==> config.mk <==
export PLATFORM = asap7
export DESIGN_NAME = alu_result_buffer
export DESIGN_NICKNAME = d
export VERILOG_FILES = /design/src/rtl/alu_pkg.sv /design/src/rtl/alu_flag_gen.sv /design/src/rtl/alu_result_buffer.sv
export SDC_FILE = /design/constraint.sdc
export NUM_CORES = 1
export LEC_CHECK = 0
export ABC_AREA = 1
export ABC_CLOCK_PERIOD_IN_PS = 480
export BUFFER_PORTS_ARGS = -buffer_cell BUFx2_ASAP7_75t_R
export CAP_MARGIN = 20
export CORE_MARGIN = 3
export CORE_UTILIZATION = 50
export CORNER = TC
export DETAILED_ROUTE_END_ITERATION = 10
export GPL_TIMING_DRIVEN = 0
export PLACE_DENSITY_LB_ADDON = 0.3
export SYNTH_ARGS = -nofsm -noshare
export SYNTH_HDL_FRONTEND = slang
export SYNTH_SLANG_ARGS = --single-unit
==> constraint.sdc <==
# times in ps, capacitances in fF
create_clock -name clk -period 480 [get_ports clk]
set_input_delay 96 -clock clk [delete_from_list [all_inputs] [get_ports clk]]
set_output_delay 96 -clock clk [all_outputs]
set_load 2 [all_outputs]
==> src/rtl/alu_pkg.sv <==
// Shared constants for the shifter/ALU datapath: widths and the packed layout
// of a buffered result entry {result, tag, zero, neg}.
package alu_pkg;

    localparam int ALU_WIDTH = 64;
    localparam int TAG_W     = 4;

    // Entry layout, LSB first: neg, zero, tag, result.
    localparam int NEG_BIT    = 0;
    localparam int ZERO_BIT   = 1;
    localparam int TAG_LSB    = 2;
    localparam int RESULT_LSB = TAG_LSB + TAG_W;
    localparam int ENTRY_W    = ALU_WIDTH + TAG_W + 2;

endpackage : alu_pkg

==> src/rtl/alu_flag_gen.sv <==
// Combinational flag derivation for an ALU result; shared by several ALU stages.
module alu_flag_gen
    import alu_pkg::*;
#(
    parameter int WIDTH = ALU_WIDTH
) (
    input  logic [WIDTH-1:0] result,
    output logic             zero,
    output logic             neg
);

    assign zero = (result == '0);
    assign neg  = result[WIDTH-1];

endmodule : alu_flag_gen

==> src/rtl/alu_result_buffer.sv <==
// Small FIFO between the shifter/ALU result bus and register-file writeback.
// Captures result, tag and flags; valid/ready on both sides, no bypass paths.
module alu_result_buffer
    import alu_pkg::*;
#(
    parameter int WIDTH = ALU_WIDTH,
    parameter int DEPTH = 4,
    parameter int TAG_W = alu_pkg::TAG_W
) (
    input  logic                     clk,
    input  logic                     rst,
    input  logic                     flush,
    input  logic                     in_valid,
    output logic                     in_ready,
    input  logic [WIDTH-1:0]         in_result,
    input  logic [TAG_W-1:0]         in_tag,
    output logic                     out_valid,
    input  logic                     out_ready,
    output logic [WIDTH-1:0]         out_result,
    output logic [TAG_W-1:0]         out_tag,
    output logic                     out_zero,
    output logic                     out_neg,
    output logic [$clog2(DEPTH):0]   count
);

    localparam int PTR_W   = $clog2(DEPTH);
    localparam int CNT_W   = PTR_W + 1;
    localparam int E_W     = WIDTH + TAG_W + 2;
    localparam int RES_LSB = TAG_LSB + TAG_W;

    logic [E_W-1:0]   mem [DEPTH];
    logic [PTR_W-1:0] rd_ptr;
    logic [PTR_W-1:0] wr_ptr;
    logic [E_W-1:0]   head;
    logic             full;
    logic             empty;
    logic             push;
    logic             pop;
    logic             in_zero;
    logic             in_neg;

    assign full      = (count == CNT_W'(DEPTH));
    assign empty     = (count == '0);
    assign in_ready  = !full;
    assign out_valid = !empty;
    assign push      = in_valid && in_ready;
    assign pop       = out_valid && out_ready;

    alu_flag_gen #(.WIDTH(WIDTH)) u_flags (
        .result (in_result),
        .zero   (in_zero),
        .neg    (in_neg)
    );

    // NOTE: storage is deliberately left out of reset; empty-masking of the
    // outputs makes stale contents invisible, and the array stays plain flops.
    always_ff @(posedge clk) begin
        if (push && !flush && !rst) begin
            mem[wr_ptr] <= {in_result, in_tag, in_zero, in_neg};
        end
    end

    // NOTE: non-blocking assignments throughout so every register samples
    // pre-edge values regardless of statement order.
    always_ff @(posedge clk) begin
        if (rst || flush) begin
            rd_ptr <= '0;
            wr_ptr <= '0;
            count  <= '0;
        end else begin
            if (push) wr_ptr <= wr_ptr + PTR_W'(1);
            if (pop)  rd_ptr <= rd_ptr + PTR_W'(1);
            case ({push, pop})
                2'b10:   count <= count + CNT_W'(1);
                2'b01:   count <= count - CNT_W'(1);
                default: count <= count;
            endcase
        end
    end

    // NOTE: every output is fully assigned on both arms, so no latch can form.
    assign head       = mem[rd_ptr];
    assign out_result = empty ? '0   : head[E_W-1:RES_LSB];
    assign out_tag    = empty ? '0   : head[RES_LSB-1:TAG_LSB];
    assign out_zero   = empty ? 1'b0 : head[ZERO_BIT];
    assign out_neg    = empty ? 1'b0 : head[NEG_BIT];

endmodule : alu_result_buffer

==> results of run 1 <==
-- Yosys cell counts (3+ instances only) --
library cell / instances
AND2x2: 4
AO21x1: 413
AOI21x1: 79
BUFx12f: 15
BUFx2: 70
BUFx3: 19
BUFx4f: 8
DFFHQNx1: 285
INVx1: 15
NAND2x1: 149
NAND2x2: 12
NOR2x1: 186
NOR2x2: 3
OA21x2: 6
OAI21x1: 143
-- power by group through the flow --
stage | combinational [µW] | clock (µW) | sequential, µW
4_1_cts | 320 | 522 | 970
2_1_floorplan | 246 | 0 | 983
6_report | 316 | 519 | 969
3_5_place_dp | 319 | 0 | 992
3_3_place_gp | 315 | 0 | 989
5_1_grt | 335 | 544 | 977
-- state kept, by name, indices dropped and copies added, names as in the netlist, named ones only --
name,cells
mem,276
count,3
rd_ptr,2
wr_ptr,2
-- final cells by class --
cell class                 count  area [µm²]
sequential                   285       83.11
clock inverter                 1     0.07290
multi-input combinational   1003       95.46
fill                        2032       160.3
clock buffer                  51       7.275
inverter                      16      0.7290
tap                          142       4.141
buffer                       113       11.90
timing repair buffer         147       10.72
-- metrics by stage --
stage	instance area, µm²	setup WS, ps
after floorplan	191.1	158.8
final	213.4	22.61
after global routing	213.4	2.897
after global placement	206.0	77.61
after CTS	213.4	4.289
after detailed placement	206.0	74.61
-- logic make-up after synthesis --
group	Yosys count	share of synthesized area
AOI/OAI and AO/OA	641	0.3277
and+or+nand+nor	361	0.1706
DFF	285	0.4348
buffers and inverters	130	0.06613
xor gates and xnor gates	1	0.0008391
-- per-layer routing --
metal  vias up  routed length, µm
M7           -                  1
M6           2                  0
M5           2                226
M4         152                481
M3         711               2034
M2        7235               1746
M1        5150                  -
-- worst max-delay path: cells and delay by family (launching register included) --
| family | cells | cell delay [ps] |
|---|---|---|
| compound gates | 3 | 68 |
| buf+inv | 4 | 139 |
| flops | 1 | 55 |
-- worst max-delay path by stage --
stage | from | to | slack [ps] | cells past startpoint
6_report | flop | out_result[12] | 23 | 7
5_1_grt | flop | out_result[34] | 3 | 7
4_1_cts | flop | out_tag[0] | 4 | 8
3_5_place_dp | flop | out_tag[0] | 75 | 8
3_3_place_gp | flop | out_tag[0] | 78 | 8
2_1_floorplan | count[2] | out_result[63] | 159 | 5
-- repair_timing --
item                       in CTS  in global routing
pin swaps                       0                  0
resized for setup               4                  1
hold buffers                    0                  0
setup endpoints to repair      11                 11
hold endpoints to repair        0                  0
==> impl_metrics.toml, run 1 <==
[status]
status = "finished, final reports clean"

[cts]
clkLatencyLatePin_ps = 94
cts-root-buf = "BUFx4"
cts_max_path_buffers = 3
numCtsBuffers = 35
cts_setup_buffers = 0
cts_tree = "done"
cts_sinks = 285
cts-htree-levels = 2
clkTransAtPathRegs_ps = 15

[worst_setup_path]
end_kind = "output pin"
slowest_delay_ps = 55
required_ps = 384
critPathSlowestCell = "DFFHQNx1"
crit_type = "reg2out"
rr_worst_depth = 8
arrival_ps = 361
cp-start-kind = "flop"
r2r-end = "mem[1][36]"
r2r-start = "count[1]"
worstPathMaxFanout = 15
r2r_setup_slack_ps = 161
cp_cell_sequence = "BUFx3, INVx2, BUFx2, AO21x1, AO21x1, AOI21x1, BUFx2"

[place]
dpl.hpwl_mm = 3.270
gp_congestion = 0.5540
io_buffers = 147
placed_cells = 1707

[layout]
utilization = 0.5710
final_cell_mix = "413 x AO21x1, 285 x DFFHQNx1, 223 x BUFx2, 185 x NOR2x1, 149 x NAND2x1"
syn2layout_area_growth_pct = 11.64
final_net_count = 1674
n_antenna_cell = 0
fin_cells = 1758
final_common_cell = "AO21x1"
final_layout_size_suffix_gt1_frac = 0.2116

[floorplan]
die_area_um2 = 652.9
row_count = 71
coreArea_um2 = 373.7
die_w_um = 25.55
initial_utilization = 0.5115
num_io_pins = 148
chipHeight_um = 25.55

[global_route]
top_usage_layer = "M2"
grt.m2_usage = 0.1874
use_m4 = 0.02855
grt_pass1_vias = 12130
grt_use_m3 = 0.1528
grt_max_degree = 12
grt_usage = 0.08105
grt_overflow = 0
grt_first_pass_wirelength_mm = 6.767

[power]
netSwitchingPower_uw = 475.8
power.internal_uw = 1328
p_per_area_mw_per_mm2 = 8456
power_frac_comb = 0.175
power_leakage_uw = 0.1990
switching_share = 0.2637
seq_power_share = 0.537
ir_drop_uv = 2226
total_power_uw = 1804
p_clk_frac = 0.288

[detailed_routing]
post_drt_wl_per_cell_um = 2.555
postRouteAntennaNets = 0
wl_mm = 4.492
via_count = 13250
drc = 0
drt_iter0_markers = 251
via_per_inst = 7.538
first_pass_iters = 4

[run]
drv_cap = 0

[yosys]
syn_area_per_cell_um2 = 0.1348
synth_area_um2 = 191.1
synth.top_cell.area_share = 0.4348
synth_cell_types = 22
synth_top_cell_by_area = "DFFHQNx1"
ys_warn_count = 1
synthFlopType = "DFFHQNx1"
synthArstFlopShare = 0
synth_nets = 1491
synth_cells = 1418
synth_area_leaders = "DFFHQNx1 43%, AO21x1 19%, OAI21x1 8.7%, NOR2x1 8.5%, NAND2x1 6.8%"
synth-seq-area-share = 0.4348
ys_ff_latch = 285

[sta]
setup_viol = 0
final_max_slew_viol_count = 0
rsz0062_at_grt = "no"
tightest_slew_ps = 74.07
fin_crit_sh = 0.9529
tns_ps = 0
holdWs_ps = 29.21
maxSlewHeadroom = 0.7685
skew_ps = 6.803
clock.fmax_mhz = 2186
finalHoldViolations = 0
min_period_ps = 457.4

[worst_hold_path]
hp-class = "in2reg"
min_from = "in_tag[3]"
min_to = "mem[0][5]"
worstHoldPathCells = 3
Power figures use the tool's default switching activity.
==> run 2, diff against run 1 <==
ABC_CLOCK_PERIOD_IN_PS = 550   (was 480)
clock period = 550 ps   (was 480 ps; I/O delays follow)
==> run 2 against run 1 <==
  * Sequential share of layout area hardly changed
  * Die area unchanged
  * Hold slack better by 13 ps
  * Final cell count about the same
  * Combinational power shrank 13%
  * Sequential power is 13% lower
  * Wire length increased by 0.27%
  * Register-to-register slack improved by 73 ps
  * Clock skew up 0.53 ps
  * Largest cell class unchanged
==> impl_metrics.toml, run 2 (synthesis gave the netlist of run 1 again) <==
[sta]
finalHoldViolations = 0
skew_ps = 7.331
rsz0062_at_grt = "no"
final_max_slew_viol_count = 0
tns_ps = 0
holdWs_ps = 42.28
tightest_slew_ps = 89.33
fin_crit_sh = 0.9403
setup_slack_ps = 32.86
min_period_ps = 517.1
setup_viol = 0
clock.fmax_mhz = 1934
maxSlewHeadroom = 0.7209

[worst_setup_path]
cp_cell_sequence = "BUFx2, INVx1, BUFx2, BUFx2, AO21x1, AO21x1, AOI21x1, BUFx2"
required_ps = 440
crit_top_cell = "BUFx2"
slowest_delay_ps = 54
end_kind = "output pin"
crit_buf_inv = 5
cp-start-kind = "flop"
crit_family = "buffers and inverters"
critPathSlowestCell = "DFFHQNx1"
rr_worst_depth = 8
crit_type = "reg2out"
cp_num_cells = 8
arrival_ps = 407
worstPathMaxFanout = 10

[detailed_routing]
post_drt_wl_per_cell_um = 2.561
via_count = 13300
drt_iter0_markers = 255
wl_mm = 4.504
via_per_inst = 7.563
drc = 0
postRouteAntennaNets = 0
first_pass_iters = 4

[power]
ir_drop_uv = 1935
p_per_area_mw_per_mm2 = 7380
power_leakage_uw = 0.1989
total_power_uw = 1575

[run]
drv_cap = 0

[cts]
cts_max_path_buffers = 3
cts_setup_buffers = 0
clkTransAtPathRegs_ps = 15
numCtsBuffers = 35
cts-htree-levels = 2
hold_buffers = 0
post_cts_resized = 0
cts_tree = "done"
cts_sinks = 285
cts-root-buf = "BUFx4"
clkLatencyLatePin_ps = 95

[layout]
n_antenna_cell = 0
fillers = 2030
reg_top3 = "mem x276, count x3"
regMostFlops = "mem"
syn2layout_area_growth_pct = 11.62
final_layout_size_suffix_gt1_frac = 0.2109
largest_reg_flops = 276
final_common_cell = "AO21x1"
final_cell_mix = "413 x AO21x1, 285 x DFFHQNx1, 227 x BUFx2, 186 x NOR2x1, 149 x NAND2x1"
final_net_count = 1675

[place]
io_buffers = 147
dpl.hpwl_mm = 3.270
gp_congestion = 0.5540
place_ws_ps = 130.6

[floorplan]
initial_utilization = 0.5115
chipHeight_um = 25.55
coreArea_um2 = 373.7
die_area_um2 = 652.9
die_w_um = 25.55
row_count = 71
num_io_pins = 148

[worst_hold_path]
hp-class = "in2reg"
worstHoldPathCells = 3

[global_route]
grt_first_pass_wirelength_mm = 6.767
grt_pass1_vias = 12130
grt_overflow = 0
grt_max_degree = 12
grt_usage = 0.08105

[status]
status = "finished, final reports clean"
run 2: final timing paths:
| path | startpoint | to | slack, ps |
|---|---|---|---|
| max | flop | out_result[60] | 33 |
| min | in_tag[3] | mem[0][5] | 42 |
| max reg2reg | count[1] | mem[1][36] | 234 |
| min reg2reg | mem[0][8] | mem[0][8] | 51 |
run 2: per-layer routing:
metal	wire (µm)	global-route usage
M2	1752	0.1874
M3	2036	0.1528
M4	487	0.02855
M5	228	0.02704
M6	0	0
M7	0	0
run 2: final cells by class:
cell class                 count  area (µm²)  area share
buffer                       114       11.93     0.05590
clock buffer                  51       7.275     0.03410
clock inverter                 1     0.07290   0.0003417
inverter                      16      0.7144    0.003349
multi-input combinational   1003       95.40      0.4471
sequential                   285       83.11      0.3895
tap                          142       4.141     0.01941
timing repair buffer         147       10.72     0.05023
run 2: worst reg2reg max path: stages (launching register included):
cell and delay (ps):
DFFHQNx1 71, NAND2x2 20, OAI21x1 40, NOR2x2 28, NAND2x2 25, NOR2x2 18, BUFx6f 31, BUFx3 44
OAI21x1 21
run 2: through the flow:
| stage | utilization | cells | instance area [µm²] |
|---|---|---|---|
| 3_5_place_dp | 0.5512 | 1707 | 206.0 |
| 2_1_floorplan | - | 1418 | 191.1 |
| 5_1_grt | 0.5709 | 1759 | 213.3 |
| 4_1_cts | 0.5709 | 1759 | 213.3 |
| 3_3_place_gp | 0.5512 | 1707 | 206.0 |
| 6_report | 0.5709 | 1759 | 213.3 |
run 2: report_power, final:
part / switching [µW] / total (µW) / leakage, µW / internal (µW)
Clock: 210 / 453 / 0.00951 / 243
Combinational: 135 / 276 / 0.126 / 140
Sequential: 70.0 / 846 / 0.0635 / 776
Total: 415 / 1570 / 0.199 / 1160
==> run 3, diff against run 2 <==
ABC_AREA = not set   (was 1)
==> run 3 against run 2 <==
  * Clock skew decreased by 2.1 ps
  * Die area increased by 7.2%
  * Sequential share of layout area decreased by 3.1 points
  * Sequential power decreased by 7.0%
  * Register-to-register slack about the same
  * Wire length increased by 25%
  * Non-clock buffer count increased by 61
  * Highest routed layer unchanged
==> impl_metrics.toml, run 3 <==
[status]
status = "finished, final reports clean"

[worst_setup_path]
rr_worst_depth = 6
required_ps = 440
r2r-start = "wr_ptr[0]"
arrival_ps = 410
cp-start-kind = "flop"
r2r_setup_slack_ps = 233
crit_type = "reg2out"
end_kind = "output pin"
worstPathMaxFanout = 10
r2r-end = "mem[3][59]"

[detailed_routing]
via_per_inst = 8.004
wl_mm = 5.616
first_pass_iters = 4
drc = 0
postRouteAntennaNets = 0
post_drt_wl_per_cell_um = 2.730
drt_iter0_markers = 418
via_count = 16460

[layout]
syn2layout_area_growth_pct = 10.87
final_layout_size_suffix_gt1_frac = 0.4212
utilization = 0.5690
final_common_cell = "BUFx2"
fillers = 2210
final_net_count = 1964
regMostFlops = "mem"
n_antenna_cell = 0
final_cell_mix = "295 x BUFx2, 285 x DFFHQNx1, 283 x INVx1, 273 x AND4x1, 202 x AO21x2"
largest_reg_flops = 276
stdcell_area_um2 = 232.1
reg_top3 = "mem x276, count x3"

[sta]
tightest_slew_ps = 147.6
fin_crit_sh = 0.9458
rsz0062_at_grt = "no"
finalHoldViolations = 0
skew_ps = 5.254
min_period_ps = 520.2
setup_viol = 0
clock.fmax_mhz = 1922
maxSlewHeadroom = 0.5389
tns_ps = 0
final_max_slew_viol_count = 0

[yosys]
synth_area_leaders = "DFFHQNx1 40%, AND4x1 13%, AO21x2 9.8%, OA211x2 7.7%, INVx1 5.9%"
synthFlopType = "DFFHQNx1"
ys_warn_count = 1
synth_top_cell_by_area = "DFFHQNx1"
synth.top_cell.area_share = 0.3970
synth_cells = 1707
synth-seq-area-share = 0.3970
synthTopCellsByCount = "285 x DFFHQNx1, 283 x INVx1, 273 x AND4x1"
synth.most_common_cell = "DFFHQNx1"
synthArstFlopShare = 0
synth_cell_types = 31
ys_ff_latch = 285
synth_nets = 1780
synth_area_um2 = 209.3
syn_area_per_cell_um2 = 0.1226

[floorplan]
row_count = 74
chipHeight_um = 26.46
die_w_um = 26.46
coreArea_um2 = 407.8
die_area_um2 = 700.1
num_io_pins = 148
initial_utilization = 0.5132

[power]
power_leakage_uw = 0.2306
p_per_area_mw_per_mm2 = 6646
ir_drop_uv = 2536
total_power_uw = 1542

[global_route]
grt_pass1_vias = 14610
grt_first_pass_wirelength_mm = 8.315
grt_max_degree = 11
top_usage_layer = "M2"
use_m4 = 0.03512
grt_use_m3 = 0.1780
grt_overflow = 0
grt_usage = 0.09248
grt.m2_usage = 0.2124

[cts]
cts-htree-levels = 2
cts_tree = "done"
cts-root-buf = "BUFx4"
cts_sinks = 285
cts_max_path_buffers = 3
clkLatencyLatePin_ps = 96
hold_buffers = 0
post_cts_resized = 0
clkTransAtPathRegs_ps = 15
cts_setup_buffers = 0
numCtsBuffers = 36

[worst_hold_path]
min_from = "rst"
hp-class = "in2reg"
worstHoldPathCells = 3
min_to = "wr_ptr[1]"

[run]
drv_cap = 0

[place]
dpl.hpwl_mm = 4.144
gp_congestion = 0.5804
placed_area_um2 = 224.3
io_buffers = 146
run 3: changes by cell type after synthesis, moves of 138 or more:
cell     previous run  this run
OAI21x1           143         2
INVx1              15       283
AND4x1              0       273
OA211x2             0       138
AO21x2              0       202
NOR2x1            186         5
AO21x1            413        71
run 3: area by class of cell:
| class | instances | area, µm² | share of cell area |
|---|---|---|---|
| Buffer | 176 | 15.21 | 0.06553 |
| Clock buffer | 56 | 7.800 | 0.03361 |
| Inverter | 284 | 12.44 | 0.05359 |
| Multi-Input combinational cell | 962 | 98.56 | 0.4247 |
| Sequential cell | 285 | 83.11 | 0.3581 |
| Tap cell | 148 | 4.316 | 0.01860 |
| Timing Repair Buffer | 146 | 10.64 | 0.04586 |
run 3: worst max path at each step:
stage	from	endpoint	slack [ps]	depth (start not counted)
after CTS	flop	out_result[56]	20	6
after floorplan	flop	out_result[63]	201	7
final	flop	out_result[56]	30	6
after global routing	flop	out_result[60]	8	6
after global placement	flop	out_result[57]	129	6
after detailed placement	flop	out_result[56]	128	6
run 3: where the power goes:
part	switching, µW	internal, µW	leakage, µW
clock network	217	258	0.0100
logic	126	155	0.157
registers	47.2	739	0.0638
total	390	1150	0.231
run 3: per-layer routing:
layer	vias up	wire length, µm
M1	6299	-
M2	8805	2088
M3	1197	2561
M4	163	744
M5	0	222
M6	0	0
M7	-	0
run 3: stage by stage:
stage	setup slack [ps]	hold WS, ps	instances
after floorplan	200.7	52.34	1707
after global placement	128.5	53.78	2001
after detailed placement	128.0	54.60	2001
after CTS	20.11	46.39	2057
after global routing	8.110	44.53	2057
final	29.83	52.98	2057
run 3: cell families after synthesis:
family,Yosys count,synth area share
flip-flops,285,0.3970
XOR/XNOR,2,0.001532
AO/OA/AOI/OAI,500,0.2551
buffers and inverters,460,0.1321
AND/OR/NAND/NOR,460,0.2143
run 3: worst max-delay path, stage by stage (launching register included):
cell and delay (ps):
DFFHQNx1 85, INVx1 55, BUFx2 48, BUFx2 35, OA211x2 42, OA21x2 24, BUFx2 21
